$ cat src/rtl/midi_encoder.sv
// MIDI channel-voice message serialiser: one handshake in, 2 or 3 bytes out,
// with optional running-status compression that expires after an idle period.
//
// state  | meaning
// IDLE   | msg_ready high, waiting for a message
// STATUS | status byte on data_out, waiting for transfer
// DATA1  | first data byte on data_out, waiting for transfer
// DATA2  | second data byte on data_out, waiting for transfer
module midi_encoder #(
    parameter bit          RUNNING_STATUS = 1'b0,
    parameter int unsigned RS_TIMEOUT     = 15_000_000
) (
    input  logic       clock_50_000_000,
    input  logic       reset_l,
    input  logic [3:0] msg_type,
    input  logic [3:0] msg_channel,
    input  logic [7:0] msg_data1,
    input  logic [7:0] msg_data2,
    input  logic       msg_valid,
    output logic       msg_ready,
    output logic       msg_error,
    output logic [7:0] data_out,
    output logic       data_out_valid,
    input  logic       data_out_ready
);

    localparam int TW = (RS_TIMEOUT < 2) ? 1 : $clog2(RS_TIMEOUT + 1);

    typedef enum logic [1:0] {IDLE, STATUS, DATA1, DATA2} state_t;

    state_t      state;
    state_t      state_nxt;

    logic [7:0]  data1_q;
    logic [7:0]  data2_q;
    logic        three_q;

    logic [7:0]  data_out_nxt;
    logic        valid_nxt;
    logic        error_nxt;
    logic        load_msg;

    logic        type_ok;
    logic        type_three;
    logic [7:0]  status_in;
    logic        accept;
    logic        xfer;

    logic [7:0]  rs_byte;
    logic        rs_valid;
    logic        rs_hit;
    logic        rs_expire;
    logic [TW-1:0] rs_timer;

    assign msg_ready = (state == IDLE);
    assign accept    = msg_valid && msg_ready;
    assign xfer      = data_out_valid && data_out_ready;
    assign status_in = {msg_type, msg_channel};
    assign rs_hit    = RUNNING_STATUS && rs_valid && (rs_byte == status_in);
    assign rs_expire = !xfer && (rs_timer == TW'(1));

    always_comb begin
        type_ok    = 1'b0;
        type_three = 1'b0;
        case (msg_type)
            4'h8, 4'h9, 4'hA, 4'hB, 4'hE: begin
                type_ok    = 1'b1;
                type_three = 1'b1;
            end
            4'hC, 4'hD: type_ok = 1'b1;
            default: ;
        endcase
    end

    always_comb begin
        state_nxt    = state;
        data_out_nxt = data_out;
        valid_nxt    = data_out_valid;
        error_nxt    = 1'b0;
        load_msg     = 1'b0;
        case (state)
            IDLE: begin
                if (accept) begin
                    if (type_ok) begin
                        load_msg  = 1'b1;
                        valid_nxt = 1'b1;
                        if (rs_hit) begin
                            state_nxt    = DATA1;
                            data_out_nxt = msg_data1 & 8'h7F;
                        end else begin
                            state_nxt    = STATUS;
                            data_out_nxt = status_in;
                        end
                    end else begin
                        error_nxt = 1'b1;
                    end
                end
            end
            STATUS: begin
                if (xfer) begin
                    state_nxt    = DATA1;
                    data_out_nxt = data1_q;
                end
            end
            DATA1: begin
                if (xfer) begin
                    if (three_q) begin
                        state_nxt    = DATA2;
                        data_out_nxt = data2_q;
                    end else begin
                        state_nxt = IDLE;
                        valid_nxt = 1'b0;
                    end
                end
            end
            DATA2: begin
                if (xfer) begin
                    state_nxt = IDLE;
                    valid_nxt = 1'b0;
                end
            end
            default: begin
                state_nxt = IDLE;
                valid_nxt = 1'b0;
            end
        endcase
    end

    always_ff @(posedge clock_50_000_000 or negedge reset_l) begin
        if (!reset_l) begin
            state <= IDLE;
        end else begin
            state <= state_nxt;
        end
    end

    always_ff @(posedge clock_50_000_000 or negedge reset_l) begin
        if (!reset_l) begin
            data_out       <= 8'h00;
            data_out_valid <= 1'b0;
            msg_error      <= 1'b0;
            data1_q        <= 8'h00;
            data2_q        <= 8'h00;
            three_q        <= 1'b0;
        end else begin
            data_out       <= data_out_nxt;
            data_out_valid <= valid_nxt;
            msg_error      <= error_nxt;
            if (load_msg) begin
                data1_q <= msg_data1 & 8'h7F;
                data2_q <= msg_data2 & 8'h7F;
                three_q <= type_three;
            end
        end
    end

    // Idle timer counts down from RS_TIMEOUT after each transfer; the memory
    // is dropped on the cycle it would reach zero.
    always_ff @(posedge clock_50_000_000 or negedge reset_l) begin
        if (!reset_l) begin
            rs_timer <= '0;
            rs_byte  <= 8'h00;
            rs_valid <= 1'b0;
        end else begin
            if (xfer) begin
                rs_timer <= TW'(RS_TIMEOUT);
            end else if (rs_timer != '0) begin
                rs_timer <= rs_timer - TW'(1);
            end
            if (xfer && state == STATUS) begin
                rs_byte  <= data_out;
                rs_valid <= 1'b1;
            end else if (rs_expire) begin
                rs_valid <= 1'b0;
            end
        end
    end

endmodule

$ cat config.mk
export PLATFORM = ihp-sg13g2
export DESIGN_NAME = midi_encoder
export DESIGN_NICKNAME = d
export VERILOG_FILES = /design/src/rtl/midi_encoder.sv
export SDC_FILE = /design/constraint.sdc
export NUM_CORES = 1
export LEC_CHECK = 0
export ABC_CLOCK_PERIOD_IN_PS = 1900
export BUFFER_PORTS_ARGS = -buffer_cell sg13g2_buf_4
export CAP_MARGIN = 25
export CELL_PAD_IN_SITES_DETAIL_PLACEMENT = 0
export CELL_PAD_IN_SITES_GLOBAL_PLACEMENT = 2
export CORE_MARGIN = 25
export CORE_UTILIZATION = 38
export DETAILED_ROUTE_END_ITERATION = 7
export GPL_ROUTABILITY_DRIVEN = 0
export HOLD_SLACK_MARGIN = 0.03
export PLACE_DENSITY_LB_ADDON = 0.1
export SLEW_MARGIN = 20
export SYNTH_ARGS = -nofsm -noshare
export SYNTH_HDL_FRONTEND = slang
export SYNTH_SLANG_ARGS = --single-unit
$ cat constraint.sdc
create_clock -name clock_50_000_000 -period 1.9 [get_ports clock_50_000_000]
set_input_delay 0.095 -clock clock_50_000_000 [delete_from_list [all_inputs] [get_ports clock_50_000_000]]
set_output_delay 0.095 -clock clock_50_000_000 [all_outputs]
set_load 0.01 [all_outputs]
==> tab_implementation.tex, run 1 <==
\begin{tabular}{lr}
\hline
Metric & Value \\
\hline
\multicolumn{2}{l}{\textbf{Critical path}} \\
Most frequent cell on the critical path & sg13g2\_buf\_1 \\
Worst endpoint required time & 1.99 ns \\
Cell with the biggest individual delay on the critical path & sg13g2\_dfrbpq\_1 \\
CP endpoint kind & register \\
Cells along the critical path & or2\_1 > inv\_2 > nand4\_1 > buf\_1 > buf\_1 > a21oi\_1 > a21o\_1 \\
Maximum cell stage delay along the critical path & 0.25 ns \\
Kind of cell with the highest combined delay on the critical path & simple AND/OR/NAND/NOR gates \\
Kind of launch point of the worst setup path & register \\
Peak fanout along the critical path & 8 \\
Setup Crit Path Kind & register to register \\
Arrival time reported for the critical path endpoint & 1.44 ns \\
WP buf/inv & 3 \\
\multicolumn{2}{l}{\textbf{Clock network}} \\
Clk sinks & 27 \\
Buffer depth of the longest clock path & 2 \\
Post-CTS Setup Repair Bufs & 0 \\
CTS tree & done \\
Skew-Pair Late Insertion Delay & 0.20 ns \\
Maximum level of the CTS H-tree & 2 \\
Clock root cell & sg13g2\_buf\_4 \\
Number of hold-repair buffers added at the cts stage & 1 \\
Number of buffers inserted during clock tree synthesis & 5 \\
Clock-pin slew on the worst setup and hold paths & 0.05 ns \\
Count of instances resized after the clock tree is built & 0 \\
\multicolumn{2}{l}{\textbf{Yosys}} \\
Post-Syn Area per Cell & 20.8 µm² \\
Synth cell types & 19 \\
Post-synthesis instance area & approximately 2400 µm² \\
Post-synthesis cell count & 115 \\
Number of synthesized register bits & 27 \\
Sequential area share after synthesis & a little under three fifths \\
Nets in the synthesized netlist & 143 \\
Number of warning messages in the yosys log & 1 \\
\multicolumn{2}{l}{\textbf{Finish}} \\
Nets@finish & between 150 and 200 \\
Synth-to-layout area growth & 24.8\% \\
End-of-flow core utilization & 50.2\% \\
Highest-count cells in the layout ignoring fill and taps & 41 x sg13g2\_buf\_4, 28 x sg13g2\_mux2\_1, 27 x sg13g2\_dfrbpq\_1, 11 x sg13g2\_a21oi\_1, 11 x sg13g2\_buf\_1 \\
Fraction of final layout cells sized beyond drive strength 1 & about a quarter \\
Ant diodes & 0 \\
Most common cell after layout, fill and taps aside & sg13g2\_buf\_4 \\
\multicolumn{2}{l}{\textbf{Timing}} \\
Final count of hold timing violations & 0 \\
Relative max-transition margin & 89.8\% \\
Worst setup slack after layout & between 0.5 and 0.6 ns \\
RSZ-0062 raised after global routing & no \\
Minimum hold slack & 0.0481 ns \\
Transition time at the pin with the least slew margin & 0.256 ns \\
Max Clk Rate & 0.736 GHz \\
Sum Neg Setup Slack & 0 ns \\
Pins over their fanout limit & 0 \\
Final critical path time including I/O delays and setup & 1.36 ns \\
Finish-stage setup viols & 0 \\
Post-route clock period utilization & a little under three quarters \\
Max Clock Skew & 0.00234 ns \\
Final Max Tran Viols & 0 \\
\multicolumn{2}{l}{\textbf{Drt}} \\
Via-per-instance ratio & 5.75 \\
Routed length per placed instance & 27.9 µm \\
Total Wirelength & 4490 µm \\
Final antenna-violating net count & 0 \\
Number of iterations in the first detailed-routing pass & 4 \\
\# DRC & 0 \\
Overall via count from detail\_route & 925 \\
Starting DRC count in detailed routing & 29 \\
\multicolumn{2}{l}{\textbf{Floorplanning}} \\
DIE AREA & 16700 µm² \\
Inserted tap cell count & 0 \\
Initial core utilization & between 40 and 50\% \\
Count of boundary I/O pins & 39 \\
Area of the core region & 5950 µm² \\
Die width & 129 µm \\
Standard-cell row count & 20 \\
Height of the die & 129 µm \\
\multicolumn{2}{l}{\textbf{Place}} \\
PortBufs & 36 \\
Detailed placer's ending HPWL & 3580 µm \\
Pre-CTS WS & 0.521 ns \\
\multicolumn{2}{l}{\textbf{Global route}} \\
Aggregate global routing overflow & 0 \\
Global-route wire length before repair & 6960 µm \\
Largest net degree at the start of global routing & 9 \\
Total global routing track utilization & 3.94\% \\
Via count of the first global-routing pass & between 1000 and 1500 \\
Initial antenna violation count & 0 \\
\multicolumn{2}{l}{\textbf{Power and ir drop}} \\
Power density relative to cell area & 732 nW/µm² \\
Combinational group share of total power & 32.7\% \\
Part of the total power dissipated in sequential elements & 57.2\% \\
Cell Int Power & about 0.0017 W \\
Sw Ratio & 23.3\% \\
Switching power total & approximately 0.0005 W \\
Leakage power total & 206 nW \\
Clock power frac & about a tenth \\
Largest voltage drop on the vdd net & 0.00364 V \\
\multicolumn{2}{l}{\textbf{Job}} \\
Count of max-cap constraint violations & 0 \\
\multicolumn{2}{l}{\textbf{Outcome}} \\
Result of the run & complete, no violations \\
\multicolumn{2}{l}{\textbf{Min path}} \\
Path category of the worst min-delay check & input pin to register \\
\hline
\end{tabular}
power groups by stage:
stage	clock [W]	combinational [W]	sequential (W)
after floorplan	0	0.000499	0.00125
after global placement	0	0.000719	0.00126
after detailed placement	0	0.000726	0.00127
after CTS	0.000231	0.000733	0.00126
after global routing	0.000253	0.000793	0.00128
final	0.000222	0.000716	0.00125
worst register-to-register path, delay by kind of cell, from the launching register on:
family | cells | stage delay (ns)
flops | 1 | 0.25
compound gates | 2 | 0.17
simple gates | 2 | 0.42
buf+inv | 3 | 0.41
kinds of logic (layout without fill, tap and decap cells):
| logic type | count (synthesis) | after routing | share of synthesized area [%] |
|---|---|---|---|
| AO/OA/AOI/OAI | 22 | 22 | 8.70 |
| multiplexers | 28 | 28 | 21.2 |
| flip-flops | 27 | 27 | 55.2 |
| buffers and inverters | 10 | 56 | 4.84 |
| AND/OR/NAND/NOR | 28 | 28 | 10.1 |
metal layers:
layer	track usage [%]	share of wire [%]	vias up	routed length [µm]
Metal5	0	0	-	0
Metal4	0	0	0	0
Metal3	6.85	49	0	2190
Metal2	9.17	51	409	2300
Metal1	-	-	516	-
path summary, 6_finish.rpt:
kind	start	end	slack, ns	cells past startpoint
worst min-delay path	msg_valid	msg_error$_DFF_PN0_	0.05	3
min in group asynchronous	reset_l	msg_error$_DFF_PN0_	0.11	1
max in group asynchronous	reset_l	data_out[3]$_DFFE_PN0P_	1.24	3
worst min register to register	data_out[7]$_DFFE_PN0P_	data_out[7]$_DFFE_PN0P_	0.31	2
worst max register to register	state[0]$_DFFE_PN0P_	three_q$_DFFE_PN0P_	0.54	7
worst max-delay path	state[0]$_DFFE_PN0P_	three_q$_DFFE_PN0P_	0.54	7
synthesized netlist by cell type:
cell type | number | area share (%)
sg13g2_mux2_1 | 28 | 21
sg13g2_dfrbpq_1 | 27 | 55
sg13g2_a21oi_1 | 11 | 4.2
sg13g2_nand2b_1 | 10 | 3.8
sg13g2_o21ai_1 | 8 | 3.0
sg13g2_nor2_1 | 7 | 2.1
sg13g2_buf_4 | 4 | 2.4
sg13g2_buf_1 | 3 | 0.91
sg13g2_nand2_1 | 3 | 0.91
sg13g2_nand3_1 | 3 | 1.1
sg13g2_a21o_1 | 2 | 1.1
sg13g2_and2_1 | 2 | 0.76
sg13g2_a22oi_1 | 1 | 0.45
sg13g2_and3_2 | 1 | 0.53
sg13g2_buf_8 | 1 | 0.98
sg13g2_inv_1 | 1 | 0.23
sg13g2_inv_2 | 1 | 0.30
sg13g2_nand4_1 | 1 | 0.45
sg13g2_or2_1 | 1 | 0.38
sequential cells by signal (all words and copies together), names as in the netlist:
signal          cells
data_out            8
data1_q             7
data2_q             7
state               2
data_out_valid      1
msg_error           1
three_q             1
per-stage QoR:
stage / instances / instance area, µm² / total power [W]
6_report: 161 / 2990 / 0.00219
5_1_grt: 161 / 2990 / 0.00232
4_1_cts: 161 / 2990 / 0.00222
3_5_place_dp: 154 / 2900 / 0.00199
3_3_place_gp: 154 / 2900 / 0.00198
2_1_floorplan: 115 / 2400 / 0.00174
final cells by class:
cell class / count / area [µm²]
timing repair buffer: 48 / 619
sequential: 27 / 1320
clock buffer: 5 / 72.6
fill: 337 / 2960
clock inverter: 1 / 5.44
multi-input combinational: 78 / 958
inverter: 2 / 12.7
(Power assumes the default switching activity.)
==> run 2, diff against run 1 <==
- ABC_CLOCK_PERIOD_IN_PS: 1900 -> 1100
- CORE_UTILIZATION: 38 -> 32
- clock period: 1.9 -> 1.1 ns (I/O delays scaled with it)
==> tab_implementation.tex, run 2 (synthesized netlist as in run 1, its figures left out) <==
\begin{tabular}{lr}
\hline
Metric & Value \\
\hline
\multicolumn{2}{l}{\textbf{Timing}} \\
Final critical path time including I/O delays and setup & 1.04 ns (-0.322 ns) \\
RSZ-0062 raised after global routing & no \\
Sum Neg Setup Slack & 0 ns (unchanged) \\
Post-route clock period utilization & 94.2\% (+23 points) \\
Transition time at the pin with the least slew margin & 0.226 ns (-0.0298 ns) \\
Relative max-transition margin & 91.0\% (+1.2 points) \\
Max Clock Skew & 0.00480 ns (+0.00246 ns) \\
Max Clk Rate & 0.965 GHz (+31\%) \\
Final count of hold timing violations & 0 (unchanged) \\
Final Max Tran Viols & 0 (unchanged) \\
Worst setup slack after layout & 0.0634 ns (-0.478 ns) \\
Finish-stage setup viols & 0 (unchanged) \\
Pins over their fanout limit & 0 (unchanged) \\
\multicolumn{2}{l}{\textbf{Global route}} \\
Initial antenna violation count & 0 (unchanged) \\
Aggregate global routing overflow & 0 (unchanged) \\
Via count of the first global-routing pass & 1067 (+1.8\%) \\
Global-route wire length before repair & 7100 µm (+2.0\%) \\
Total global routing track utilization & 3.59\% (-0.36 points) \\
Largest net degree at the start of global routing & 9 (unchanged) \\
\multicolumn{2}{l}{\textbf{Critical path}} \\
Peak fanout along the critical path & 7 (-1) \\
Maximum cell stage delay along the critical path & 0.26 ns (about the same) \\
Setup Crit Path Kind & register to register \\
Arrival time reported for the critical path endpoint & 1.12 ns (-0.32 ns) \\
Worst endpoint required time & 1.18 ns (-0.81 ns) \\
Kind of launch point of the worst setup path & register \\
Cells along the critical path & or2\_1 > inv\_2 > nand4\_1 > a21o\_2 > mux2\_1 \\
WP buf/inv & 1 (-2) \\
Kind of cell with the highest combined delay on the critical path & simple AND/OR/NAND/NOR gates \\
Cell with the biggest individual delay on the critical path & sg13g2\_a21o\_2 \\
CP endpoint kind & register \\
\multicolumn{2}{l}{\textbf{Floorplanning}} \\
Initial core utilization & 33.5\% (-6.7 points) \\
Inserted tap cell count & 0 (unchanged) \\
Area of the core region & 7150 µm² (+20\%) \\
Height of the die & 137 µm (+5.5\%) \\
DIE AREA & 18600 µm² (+11\%) \\
Standard-cell row count & 22 (+10\%) \\
Die width & 137 µm (+5.5\%) \\
Count of boundary I/O pins & 39 (unchanged) \\
\multicolumn{2}{l}{\textbf{Finish}} \\
Nets@finish & 199 (+4.7\%) \\
Highest-count cells in the layout ignoring fill and taps & 43 x sg13g2\_buf\_4, 28 x sg13g2\_mux2\_1, 26 x sg13g2\_dfrbpq\_1, 13 x sg13g2\_buf\_1, 11 x sg13g2\_a21oi\_1 \\
Fraction of final layout cells sized beyond drive strength 1 & 29.4\% (+2.7 points) \\
Number of flip-flops under the largest register name & 8 (unchanged) \\
Most common cell after layout, fill and taps aside & sg13g2\_buf\_4 \\
Ant diodes & 0 (unchanged) \\
Register ranked first by flip-flop count & data\_out \\
Regs by FF count & data\_out (8), data1\_q (7), data2\_q (7) \\
End-of-flow core utilization & 43.3\% (-6.9 points) \\
Synth-to-layout area growth & 29.2\% \\
\multicolumn{2}{l}{\textbf{Drt}} \\
Final antenna-violating net count & 0 (unchanged) \\
Total Wirelength & 4640 µm (+3.2\%) \\
Metal2 Wirelength & 2390 µm (+3.8\%) \\
Metal3 Wirelength & 2250 µm (+2.6\%) \\
Metal4 Wirelength & 0 µm (unchanged) \\
Via-per-instance ratio & 5.61 (-2.3\%) \\
Routed length per placed instance & 27.3 µm (-2.2\%) \\
Number of iterations in the first detailed-routing pass & 3 (-1) \\
\# DRC & 0 (unchanged) \\
Starting DRC count in detailed routing & 30 (+3.4\%) \\
Overall via count from detail\_route & 954 (+3.1\%) \\
\multicolumn{2}{l}{\textbf{Min path}} \\
Path category of the worst min-delay check & input pin to register \\
\multicolumn{2}{l}{\textbf{Clock network}} \\
Number of buffers inserted during clock tree synthesis & 5 (unchanged) \\
Skew-Pair Late Insertion Delay & 0.20 ns (about the same) \\
CTS tree & done \\
Buffer depth of the longest clock path & 2 (unchanged) \\
Clock root cell & sg13g2\_buf\_4 \\
Maximum level of the CTS H-tree & 2 (unchanged) \\
Clock-pin slew on the worst setup and hold paths & 0.05 ns (about the same) \\
Clk sinks & 27 (unchanged) \\
\multicolumn{2}{l}{\textbf{Place}} \\
PortBufs & 36 (unchanged) \\
Pre-CTS WS & 0.0397 ns (-0.481 ns) \\
Detailed placer's ending HPWL & 3720 µm (+4.0\%) \\
\multicolumn{2}{l}{\textbf{Job}} \\
Count of max-cap constraint violations & 0 (unchanged) \\
\multicolumn{2}{l}{\textbf{Power and ir drop}} \\
Leakage power total & 274 nW (+33\%) \\
Power density relative to cell area & 1240 nW/µm² (+69\%) \\
Largest voltage drop on the vdd net & 0.00668 V (+83\%) \\
\multicolumn{2}{l}{\textbf{Outcome}} \\
Result of the run & complete, no violations \\
\hline
\end{tabular}
run 2: changes by cell type in the layout (fill, tap and decap cells not counted):
cell and delta:
sg13g2_a21o_2 +1, sg13g2_dfrbpq_1 -1, sg13g2_buf_2 +3, sg13g2_buf_1 +2, sg13g2_buf_4 +2, sg13g2_dfrbpq_2 +1, sg13g2_dlygate4sd3_1 +2, sg13g2_a21o_1 -1
run 2: where the power goes:
group / switching (W) / internal [W]
clock network: 0.000205 / 0.000171
registers: 0.000177 / 0.00199
logic: 0.000512 / 0.000786
total: 0.000893 / 0.00295
run 2: worst paths after layout:
path	start	end	slack, ns	cells after the start
setup / recovery	state[0]$_DFFE_PN0P_	data_out[0]$_DFFE_PN0P_	0.06	5
hold reg to reg	data_out[7]$_DFFE_PN0P_	data_out[7]$_DFFE_PN0P_	0.31	2
setup reg to reg	state[0]$_DFFE_PN0P_	data_out[0]$_DFFE_PN0P_	0.06	5
max in group asynchronous	reset_l	data_out[1]$_DFFE_PN0P_	0.74	2
min in group asynchronous	reset_l	data2_q[5]$_DFFE_PN0P_	0.07	1
hold / removal	msg_data1[4]	data1_q[4]$_DFFE_PN0P_	0.04	2
run 2: cell type report:
class,instances,area (µm²)
Timing Repair Buffer,57,722
Clock inverter,1,5.44
Multi-Input combinational cell,78,960
Inverter,2,12.7
Clock buffer,5,72.6
Fill cell,434,4050
Sequential cell,27,1320
run 2: timing repair:
| action | in CTS | in global routing |
|---|---|---|
| endpoints found under the hold margin | 1 | 1 |
| setup buffers | 0 | 2 |
| endpoints found under the setup margin | 0 | 21 |
| hold buffers | 2 | 1 |
| gates resized for setup | 0 | 4 |
run 2: stage by stage:
step	total power, W	hold slack (ns)	instance area (µm²)	std cells
floorplan	0.00301	0.126	2400	115
global placement	0.00346	0.204	2940	159
global route	0.00408	0.0301	3100	170
detailed placement	0.00348	0.211	2940	159
finish	0.00384	0.0435	3100	170
CTS	0.00387	0.0367	3060	167
run 2: routing by layer:
layer   GRT usage [%]  part of all wire (%)
Metal2           8.15                    52
Metal3           6.38                    48
Metal4              0                     0
Metal5              0                     0
